<file path="src/rtl/mem_port_arbiter.sv">
// mem_port_arbiter: shares one single-port memory between instruction fetch and load/store.
// Latency: grant edge to ack is 2 cycles plus memory wait cycles; back-to-back period 3 cycles.
// Backpressure: requesters hold req until their one-cycle ack; memory stalls via i_mem_ready.
//
// Ports: i_inst_* / o_inst_* fetch side, i_data_* / o_data_* load/store side,
//        o_mem_* / i_mem_* external memory port, o_err timeout flag, o_busy not-IDLE.
// Optional: define MEM_TIMEOUT_EN to abort ACCESS after TIMEOUT_CYCLES cycles
//           (ack with o_err=1 and rdata 32'hDEADBEEF, or 0 for stores).
module mem_port_arbiter #(
  parameter int DATA_MAX       = 4,
  parameter int TIMEOUT_CYCLES = 64
) (
  input  logic        i_clk,
  input  logic        i_rstn,
  input  logic        i_inst_req,
  input  logic [31:0] i_inst_addr,
  output logic        o_inst_ack,
  output logic [31:0] o_inst_rdata,
  input  logic        i_data_req,
  input  logic        i_data_we,
  input  logic [31:0] i_data_addr,
  input  logic [31:0] i_data_wdata,
  input  logic [3:0]  i_data_be,
  output logic        o_data_ack,
  output logic [31:0] o_data_rdata,
  output logic        o_mem_req,
  output logic        o_mem_we,
  output logic [31:0] o_mem_addr,
  output logic [31:0] o_mem_wdata,
  output logic [3:0]  o_mem_be,
  input  logic [31:0] i_mem_rdata,
  input  logic        i_mem_ready,
  output logic        o_err,
  output logic        o_busy
);

  // Parameter sanity checks at elaboration time.
  if (DATA_MAX < 1 || DATA_MAX > 15) begin : g_bad_data_max
    $error("mem_port_arbiter: DATA_MAX must be 1..15");
  end
  if (TIMEOUT_CYCLES < 2 || TIMEOUT_CYCLES > 255) begin : g_bad_timeout
    $error("mem_port_arbiter: TIMEOUT_CYCLES must be 2..255");
  end

  localparam logic [3:0] DATA_MAX_L = 4'(DATA_MAX);

  typedef enum logic [1:0] {
    IDLE   = 2'd0,
    ACCESS = 2'd1,
    RESP   = 2'd2
  } state_t;

  state_t      state_q, state_d;
  logic        owner_q;      // 1 = data port owns the transaction, 0 = fetch
  logic        we_q;
  logic [31:0] addr_q;
  logic [31:0] wdata_q;
  logic [3:0]  be_q;
  logic [31:0] rdata_q;
  logic        err_q;
  logic [3:0]  starve_q;
  logic        grant_data, grant_inst;
  logic        timeout;

`ifdef MEM_TIMEOUT_EN
  localparam logic [7:0] TIMEOUT_LAST = 8'(TIMEOUT_CYCLES - 1);
  logic [7:0] wait_q;
`endif

  always_comb begin
    state_d    = state_q;
    grant_data = 1'b0;
    grant_inst = 1'b0;
    timeout    = 1'b0;
    case (state_q)
      IDLE: begin
        // Data wins unless the fetch has already been passed over DATA_MAX times.
        if (i_data_req && (!i_inst_req || (starve_q < DATA_MAX_L))) begin
          grant_data = 1'b1;
          state_d    = ACCESS;
        end else if (i_inst_req) begin
          grant_inst = 1'b1;
          state_d    = ACCESS;
        end
      end
      ACCESS: begin
        if (i_mem_ready) begin
          state_d = RESP;
        end
`ifdef MEM_TIMEOUT_EN
        else if (wait_q == TIMEOUT_LAST) begin
          timeout = 1'b1;
          state_d = RESP;
        end
`endif
      end
      RESP:    state_d = IDLE;
      default: state_d = IDLE;
    endcase
  end

  always_ff @(posedge i_clk or negedge i_rstn) begin
    if (!i_rstn) begin
      state_q  <= IDLE;
      owner_q  <= 1'b0;
      we_q     <= 1'b0;
      addr_q   <= '0;
      wdata_q  <= '0;
      be_q     <= '0;
      rdata_q  <= '0;
      err_q    <= 1'b0;
      starve_q <= '0;
    end else begin
      state_q <= state_d;
      if (grant_data) begin
        owner_q <= 1'b1;
        we_q    <= i_data_we;
        addr_q  <= i_data_addr;
        wdata_q <= i_data_wdata;
        be_q    <= i_data_we ? i_data_be : 4'hF;
        err_q   <= 1'b0;
        if (!i_inst_req) begin
          starve_q <= '0;
        end else if (starve_q < DATA_MAX_L) begin
          starve_q <= starve_q + 4'd1;
        end
      end else if (grant_inst) begin
        owner_q  <= 1'b0;
        we_q     <= 1'b0;
        addr_q   <= i_inst_addr;
        wdata_q  <= '0;
        be_q     <= 4'hF;
        err_q    <= 1'b0;
        starve_q <= '0;
      end
      if (state_q == ACCESS) begin
        if (i_mem_ready) begin
          rdata_q <= we_q ? 32'h0 : i_mem_rdata;
        end else if (timeout) begin
          rdata_q <= we_q ? 32'h0 : 32'hDEADBEEF;
          err_q   <= 1'b1;
        end
      end
    end
  end

`ifdef MEM_TIMEOUT_EN
  // Counts ACCESS cycles; cleared as the grant moves the FSM into ACCESS.
  always_ff @(posedge i_clk or negedge i_rstn) begin
    if (!i_rstn) begin
      wait_q <= '0;
    end else if (grant_data || grant_inst) begin
      wait_q <= '0;
    end else if (state_q == ACCESS) begin
      wait_q <= wait_q + 8'd1;
    end
  end
  assign o_err = (state_q == RESP) && err_q;
`else
  assign o_err = 1'b0;
`endif

  assign o_mem_req    = (state_q == ACCESS);
  assign o_mem_we     = we_q;
  assign o_mem_addr   = addr_q;
  assign o_mem_wdata  = wdata_q;
  assign o_mem_be     = be_q;
  assign o_inst_ack   = (state_q == RESP) && !owner_q;
  assign o_data_ack   = (state_q == RESP) && owner_q;
  assign o_inst_rdata = o_inst_ack ? rdata_q : 32'h0;
  assign o_data_rdata = o_data_ack ? rdata_q : 32'h0;
  assign o_busy       = (state_q != IDLE);

endmodule

</file>
<file path="config.mk">
export PLATFORM = ihp-sg13g2
export DESIGN_NAME = mem_port_arbiter
export DESIGN_NICKNAME = d
export VERILOG_FILES = /design/src/rtl/mem_port_arbiter.sv
export SDC_FILE = /design/constraint.sdc
export NUM_CORES = 1
export LEC_CHECK = 0
export ABC_AREA = 1
export BUFFER_PORTS_ARGS = -buffer_cell sg13g2_buf_2
export CAP_MARGIN = 20
export CORE_UTILIZATION = 52
export DETAILED_ROUTE_END_ITERATION = 6
export PLACE_DENSITY = 0.95
export SETUP_SLACK_MARGIN = 0.3
export SYNTH_ARGS = -nofsm -noshare
export SYNTH_HDL_FRONTEND = slang
export SYNTH_SLANG_ARGS = --single-unit
</file>
<file path="constraint.sdc">
create_clock -name i_clk -period 1.4 [get_ports i_clk]
set_input_delay 0.07 -clock i_clk [delete_from_list [all_inputs] [get_ports i_clk]]
set_output_delay 0.07 -clock i_clk [all_outputs]
set_load 0.005 [all_outputs]
</file>
======== Word-level counts from Yosys, hierarchy flattened ========
Cells that the tools add are included.
storage, ports and cells
  flip-flop bits (word level) ............. 108
  latch bits .............................. 0
  RAM bits ................................ 0
  memory bits (read-only) ................. 0
  input port bits ......................... 138
  output and inout port bits .............. 138
  word-level logic and storage cells ...... 54
  memories ................................ 0
cells by class
  add/sub/neg operators ................... 1
  multiply operators ...................... 0
  divide/modulo/power cells ............... 0
  magnitude comparators ................... 1
  equal/unequal tests ..................... 5
  shift-type cells ........................ 0
  multiplexer cells ....................... 27
  bitwise gates (word level) .............. 0
  reduce and logical (&&, ||, !) cells .... 12
operator list
  operator               number
  $mux W32               8
  $mux W4                7
  $mux W1                8
  $mux W2                3
  $reduce_and A2 Y1      3
  $add A4 B1 Y4 const B  1
  $lt A4 B3 Y1 const B   1
  $pmux W2 S2            1
  $reduce_bool A2 Y1     2
  $logic_and A1 B1 Y1    3
  $ne A3 B2 Y1 const B   1
  $ne A3 B3 Y1 const B   1
  $eq A2 B1 Y1 const B   1
  $eq A2 B2 Y1 const B   1
  $logic_not A1 Y1       2
  $logic_not A2 Y1       1
  $ne A2 B1 Y1 const B   1
  $logic_or A1 B1 Y1     1

======== Longest topological paths before layout ========
Gate-level depths: netlist of the first run.
  depth after elaboration ................. 7
  depth in mapped cells ................... 8
  mapped depth without buffers ............ 6

======== Least setup slack after synthesis of the first run ========
Ideal clock, no wire load.
  path kind ............................... register to register
  start point ............................. register state_q[1]
  end point ............................... register wdata_q[0], in the netlist o_mem_wdata[0]
  setup time .............................. 0.127 ns
  arrival time ............................ 0.709 ns
  required time ........................... 1.273 ns
  path slack .............................. 0.564 ns
  stages on the path, launching flop included .. 8
  buffers on the path ..................... 3
  path through ............................ dfrbpq_1 nor2_2 buf_4 o21ai_1 buf_4 buf_2 nand2_1 o21ai_1
on the way
  longest elaborated chain between the ends .. 3
  elaborated cells on any way between the ends .. 5
  those cells by class .................... mux: 3; reduce/logical: 2
ends and longest elaborated chain
  element                                         RTL line  RTL
  start: declaration                              53        state_t state_q, state_d;
  start signal: assignment                        114       state_q <= state_d;
  $logic_not A2 Y1 (*)                            75        case (state_q)
  $mux W1                                         75
  $mux W32 or $reduce_bool A2 Y1 (tied branches)  n/a
  end signal: assignment                          119       wdata_q <= i_data_wdata;
  end: declaration                                57        logic [31:0] wdata_q;
Mark *: on every way between the ends. The rest lies on a longest branch, timed or not.
A chain may end at the register's enable or synchronous reset.

======== Final worst setup path of the first run ========
  start point ............................. register state_q[0]
  end point ............................... output port o_inst_ack
on the way
  longest elaborated chain between the ends .. 2
ends and longest elaborated chain
  element              RTL line  RTL
  $eq A2 B2 Y1         168       assign o_inst_ack = (state_q == RESP) && !owner_q;
  $logic_and A1 B1 Y1  168
  end: declaration     17        output logic o_inst_ack,
Every way passes these cells.

==> results of run 1 <==
[Yosys cell counts]
cell type  instances  share of area, %
dfrbpq_1         107                54
a22oi_1            4              0.45
a21oi_2            1              0.15
buf_1              6              0.45
inv_2              2              0.15
o21ai_1           67               6.3
tielo              1             0.075
nor2b_2            2              0.26
inv_8              1              0.19
nor2_2             1              0.11
a21o_1             2              0.26
nor3_2             1              0.17
nand2_1          130               9.7
nand2_2            1              0.11
nor2b_1            1             0.094
buf_4             17               2.5
inv_1            143               8.0
buf_8              4              0.97
xor2_1             1              0.15
buf_2             15               1.4
nand3_1           96               9.0
nor2_1            71               5.3
a21oi_1            1             0.094
[kinds of logic after synthesis]
logic type	share of synthesized area, %
AO/OA/AOI/OAI	7.22
XOR/XNOR	0.150
buffers and inverters	13.7
flip-flops	54.1
other	0.0748
AND/OR/NAND/NOR	24.8
[critical path, delay by kind of cell, from the launching register on]
family	cells	cell delay, ns
simple gates	2	0.20
flops	1	0.20
buf+inv	7	0.50
[through the flow]
| step | hold WS, ns | cell area [um2] | utilization [%] |
|---|---|---|---|
| after floorplan | 0.167 | 9700 | - |
| after global placement | 0.240 | 12400 | 68.7 |
| after detailed placement | 0.238 | 12400 | 68.7 |
| after CTS | 0.00134 | 14800 | 82.4 |
| after global routing | 0.0116 | 15600 | 86.9 |
| final | 0.0140 | 15600 | 86.9 |
[state kept, by name, indices dropped and copies added, names as in the netlist]
name / count
state_q: 2
owner_q: 1
starve_q: 3
rdata_q: 32
o_mem_wdata: 32
o_mem_addr: 32
o_mem_be: 4
o_mem_we: 1
[per-layer routing]
metal	vias to the layer above	global-route usage (%)
Metal5	-	0
Metal1	3096	-
Metal2	3380	43.5
Metal3	721	16.7
Metal4	8	3.78
[power by group]
group / internal, mW / total, mW / switching (mW)
registers: 6.11 / 6.65 / 0.543
logic: 2.19 / 4.88 / 2.69
clock network: 0.874 / 1.69 / 0.813
[what timing repair did]
action,in CTS,in global routing
hold endpoints to repair,99,1
pin swaps,2,21
resized for setup,61,109
hold buffers,98,1
setup buffers,18,22
endpoints found under the setup margin,86,132
[how the worst max path moves through the flow]
stage                 endpoint  slack (ns)  startpoint  cells past startpoint
6_report            o_inst_ack         0.1  state_q[0]                      9
3_3_place_gp   o_mem_wdata[15]        0.34  state_q[1]                      6
2_1_floorplan   o_mem_wdata[0]        0.56  state_q[1]                      7
5_1_grt             o_inst_ack        0.04  state_q[0]                      9
3_5_place_dp   o_mem_wdata[28]        0.28  state_q[1]                      7
4_1_cts             o_inst_ack        0.21  state_q[1]                      8
[area by class of cell]
class | instances | area (um2) | area share [%]
clock buffer | 17 | 392 | 2.51
clock inverter | 5 | 27.2 | 0.174
inverter | 146 | 824 | 5.28
multi-input combinational | 379 | 3360 | 21.5
sequential | 107 | 5250 | 33.6
tie | 1 | 7.26 | 0.0465
timing repair buffer | 499 | 5760 | 36.9
==> impl_metrics.tcl, run 1 <==
set metrics [dict create \
    reg2reg_to "o_mem_addr[21]" \
    syn_inst 675 \
    final_common_cell "buf_2" \
    arrival_ns 1.23 \
    final.fill_count 496 \
    path_class "reg -> out" \
    power_mw 13.2 \
    core-area_um2 18000 \
    path_cells "inv_4 > nand2_2 > nor2_2 > buf_1 > buf_1 > buf_1 > buf_1 > buf_1 > buf_2" \
    worstHoldPathCells 5 \
    synth_warnings 1 \
    grt_pass1_wl_mm 48.9 \
    insertion_delay_ns 0.34 \
    slew_headroom_pct 88.5 \
    hold_path_end "o_mem_addr[9]" \
    start_util_pct 54.0 \
    p_leak_nw 332 \
    maxCapViolCount 0 \
    htreeDepth 4 \
    first_pass_iters 5 \
    hold_path_class "in -> reg" \
    dp_hpwl_mm 20.9 \
    crit_path_top_delay_cell "dfrbpq_2" \
    numPortBuffers 274 \
    dp_slack_ns 0.282 \
    syn2layout_area_growth_pct 61.0 \
    dr.max_layer_used "Metal5" \
    fmax_mhz 767 \
    syn_avg_cell_area_um2 14.4 \
    route.metal3.wl_mm 12.2 \
    grt_overflow 0 \
    routed_via_density 6.24 \
    power.density_nw_per_um2 847 \
    taps 0 \
    ys_seq_area_share_pct 54.1 \
    violations "fanout limit" \
    setup_ws_ns 0.0967 \
    finalHoldViolations 0 \
    numCtsBuffers 17 \
    cts_max_path_buffers 2 \
    remaining_drc_errors 0 \
    synth.cell_area_um2 9700 \
    track_usage_pct 15.1 \
    clock_sinks 107 \
    stdcell_count 1154 \
    die_area_um2 29400 \
    dp.cells 993 \
    ys_types 23 \
    first_global_vias 6305 \
    critPathMaxFanout 2 \
    drt-total-wl_mm 38.1 \
    fin_crit_ns 1.30 \
    synth-seq-cells 107 \
    drt-wirelength-per-cell_um 33.0 \
    skew_ns 0.00692 \
    nets 1289 \
    worstReg2RegStart "state_q[1]" \
    syn-num-nets 813 \
    first_iter_violations 812 \
    die_y_um 172 \
    die_x_um 172 \
    r2r_slack_ns 0.22 \
    gp_congestion 0.569 \
    max_stage_delay_ns 0.20 \
    n_antenna_cell 0 \
    critPathLaunchType "flip-flop" \
    rr_worst_depth 8 \
    tightest_slew_ns 0.287 \
    cts_tree "done" \
    critical_path_required_ns 1.33 \
    ant_nets 0 \
    fin_crit_sh_pct 93.1 \
    vias 7205 \
    antenna_found_initial 0 \
    clk_pin_slew_worst_paths_ns 0.04 \
    drv_fanout 1 \
    rsz0062_at_grt "yes" \
    ir_worst_vdd_mv 15.2 \
    dr_wl_metal4_mm 6.38 \
    metal2_length_mm 19.5 \
    maxSlewViolCount 0 \
    min-delay-start "i_inst_addr[9]" \
    rows 35 \
    setup_viol 0 \
    status "complete, but fails checks" \
    layout-drive-gt1-share_pct 37.1 \
    crit_path_end_kind "output pin" \
    setup_tns_ns 0 \
    ioPinCount 276 \
    crit_top_cell "buf_1" \
    final_cell_mix "292 x buf_2, 147 x inv_1, 128 x nand2_1" \
    grt_max_degree 17 \
    cts_root_buf "buf_4" \
]
Note: power is estimated with default switching activity, not from simulation.
==> run 2: changes to the inputs <==
ABC_AREA = default   (was 1)
==> impl_metrics.tcl, run 2 <==
set metrics [dict create \
    numCtsBuffers 17 \
    ff_latch_area_um2 5240 \
    arrival_ns 1.69 \
    finalHoldViolations 0 \
    taps 0 \
    reg2reg_to "o_mem_addr[6]" \
    die_x_um 169 \
    rr_worst_depth 11 \
    r2r_slack_ns -0.09 \
    syn_avg_cell_area_um2 17.1 \
    critPathLaunchType "flip-flop" \
    drt-wirelength-per-cell_um 39.7 \
    yosysTopAreaCellShare_pct 56.3 \
    path_class "reg -> reg" \
    setup_viol 12 \
    netlist.top_cell.by_area "dfrbpq_1" \
    first_pass_iters 6 \
    fin_crit_sh_pct 106 \
    dp.cells 860 \
    ant_nets 0 \
    first_iter_violations 798 \
    maxCapViolCount 0 \
    syn2layout_area_growth_pct 71.0 \
    die_y_um 169 \
    worst-path-buf-inv 7 \
    vias 7095 \
    crit_top_cell "buf_1" \
    ys_types 24 \
    max_stage_delay_ns 0.18 \
    gp_congestion 0.634 \
    skew_ns 0.0148 \
    status "complete, but fails checks" \
    routed_via_density 6.71 \
    numPortBuffers 274 \
    post-synth-top-count-cell "dfrbpq_1" \
    nets 1193 \
    yosys-top-cells-area "dfrbpq_1 56%, a22oi_1 7.5%, and2_1 6.3%" \
    power.density_nw_per_um2 866 \
    worstHoldPathCells 5 \
    crit_path_end_kind "flip-flop" \
    ioPinCount 276 \
    clock_sinks 107 \
    setup_tns_ns -0.511 \
    ys_seq_area_share_pct 56.3 \
    tightest_slew_ns 0.267 \
    cts_root_buf "buf_4" \
    place_area_um2 11800 \
    layout-drive-gt1-share_pct 38.0 \
    start_util_pct 52.8 \
    fmax_mhz 671 \
    grt_max_degree 17 \
    insertion_delay_ns 0.34 \
    syn_inst 544 \
    final.fill_count 373 \
    critPathMaxFanout 8 \
    multi_input_area_um2 3110 \
    fin_area_um2 15900 \
    hold_path_end "starve_q[2]" \
    synth_warnings 1 \
    rsz0062_at_grt "yes" \
    grt_overflow 0 \
    clk_pin_slew_worst_paths_ns 0.04 \
    htreeDepth 4 \
    fin_crit_ns 1.49 \
    path_cells "buf_1 > buf_2 > nor2_2 > buf_1 > buf_1 > nand3_1 > buf_8 > buf_1 > buf_2 > nand2_2 > a22oi_1" \
    ir_worst_vdd_mv 10.8 \
    rows 35 \
    violations "fanout limit, setup timing" \
    setup_ws_ns -0.0909 \
    n_antenna_cell 0 \
    min-delay-start "i_data_req" \
    synthFlopType "dfrbpq_1" \
    slew_headroom_pct 89.3 \
    antenna_found_initial 0 \
    worstReg2RegStart "state_q[1]" \
    synth-seq-cells 107 \
    synth.cell_area_um2 9320 \
    drt-total-wl_mm 42.0 \
    stdcell_count 1058 \
    drv_fanout 1 \
    critical_path_required_ns 1.60 \
    remaining_drc_errors 0 \
    syn-num-nets 682 \
    cp_top_family "buffers and inverters" \
    die_area_um2 28500 \
    track_usage_pct 15.9 \
    p_leak_nw 336 \
    crit_path_top_delay_cell "dfrbpq_2" \
    synth_common_cells "107 x dfrbpq_1, 72 x nand2_1, 71 x inv_1" \
    final_cell_mix "292 x buf_2, 137 x dlygate4sd3_1, 106 x dfrbpq_1" \
    cts_tree "done" \
    first_global_vias 6183 \
    dp_hpwl_mm 19.8 \
    core-area_um2 17700 \
    grt_pass1_wl_mm 49.4 \
    cts_max_path_buffers 2 \
    final_common_cell "buf_2" \
    hold_path_class "in -> reg" \
    utilization_pct 90.2 \
    maxSlewViolCount 0 \
]
run 2: metal layers:
layer	vias up	wire (um)	GRT usage [%]	part of all wire [%]
Metal1	2885	-	-	-
Metal2	3398	19100	41.3	46
Metal3	778	16100	21.4	38
Metal4	34	6650	3.53	16
Metal5	-	171	0	0.41
run 2: area by class of cell:
cell class | instances | area share [%]
clock buffers | 17 | 2.46
clock inverters | 5 | 0.171
inverters | 71 | 2.43
multi-input cells | 321 | 19.5
flip-flops and latches | 107 | 32.9
tie cells | 1 | 0.0456
repair buffers | 536 | 42.4
run 2: where the power goes:
| part | internal, mW | switching [mW] |
|---|---|---|
| Sequential | 6.06 | 0.776 |
| Clock | 0.874 | 0.792 |
| Combinational | 2.62 | 2.67 |
| Total | 9.55 | 4.24 |
run 2: cell families after synthesis:
kind of cell           synth area share [%]
buffers and inverters                  11.3
AO/OA/AOI/OAI                          15.5
other                                0.0779
multiplexers                          0.390
flip-flops                             56.3
AND/OR/NAND/NOR                        16.4
run 2: worst max path at each step:
stage                     slack, ns                to        from  cells past startpoint
final                         -0.09     o_mem_addr[6]  state_q[1]                     11
after global placement         0.26       o_mem_be[1]  i_data_req                      6
after floorplan                0.51    o_mem_addr[14]  state_q[0]                      7
after global routing          -0.10     o_mem_addr[6]  state_q[1]                     11
after CTS                      0.19  o_inst_rdata[15]  state_q[1]                      7
after detailed placement       0.20       o_mem_be[2]  i_data_req                      6
run 2: worst reg2reg max path: cells and delay by family (launching register included):
family                 cells  stage delay [ns]
buffers and inverters      7             0.73
and+or+nand+nor            3             0.36
DFF                        1             0.18
AOI/OAI and AO/OA          1             0.09
run 2: repair_timing:
action | CTS | global route
gates resized for setup | 26 | 114
setup buffers | 15 | 24
pin swaps | 4 | 56
endpoints found under the setup margin | 132 | 153
endpoints found under the hold margin | 105 | 0
hold buffers | 137 | 0
run 2: metrics by stage:
| stage | setup slack, ns | hold WS [ns] | power, mW |
|---|---|---|---|
| after global routing | -0.103 | 0.0923 | 14.2 |
| after floorplan | 0.511 | 0.151 | 8.51 |
| final | -0.0909 | 0.108 | 13.8 |
| after CTS | 0.186 | 0.0106 | 11.9 |
| after detailed placement | 0.198 | 0.234 | 9.93 |
| after global placement | 0.257 | 0.228 | 9.72 |
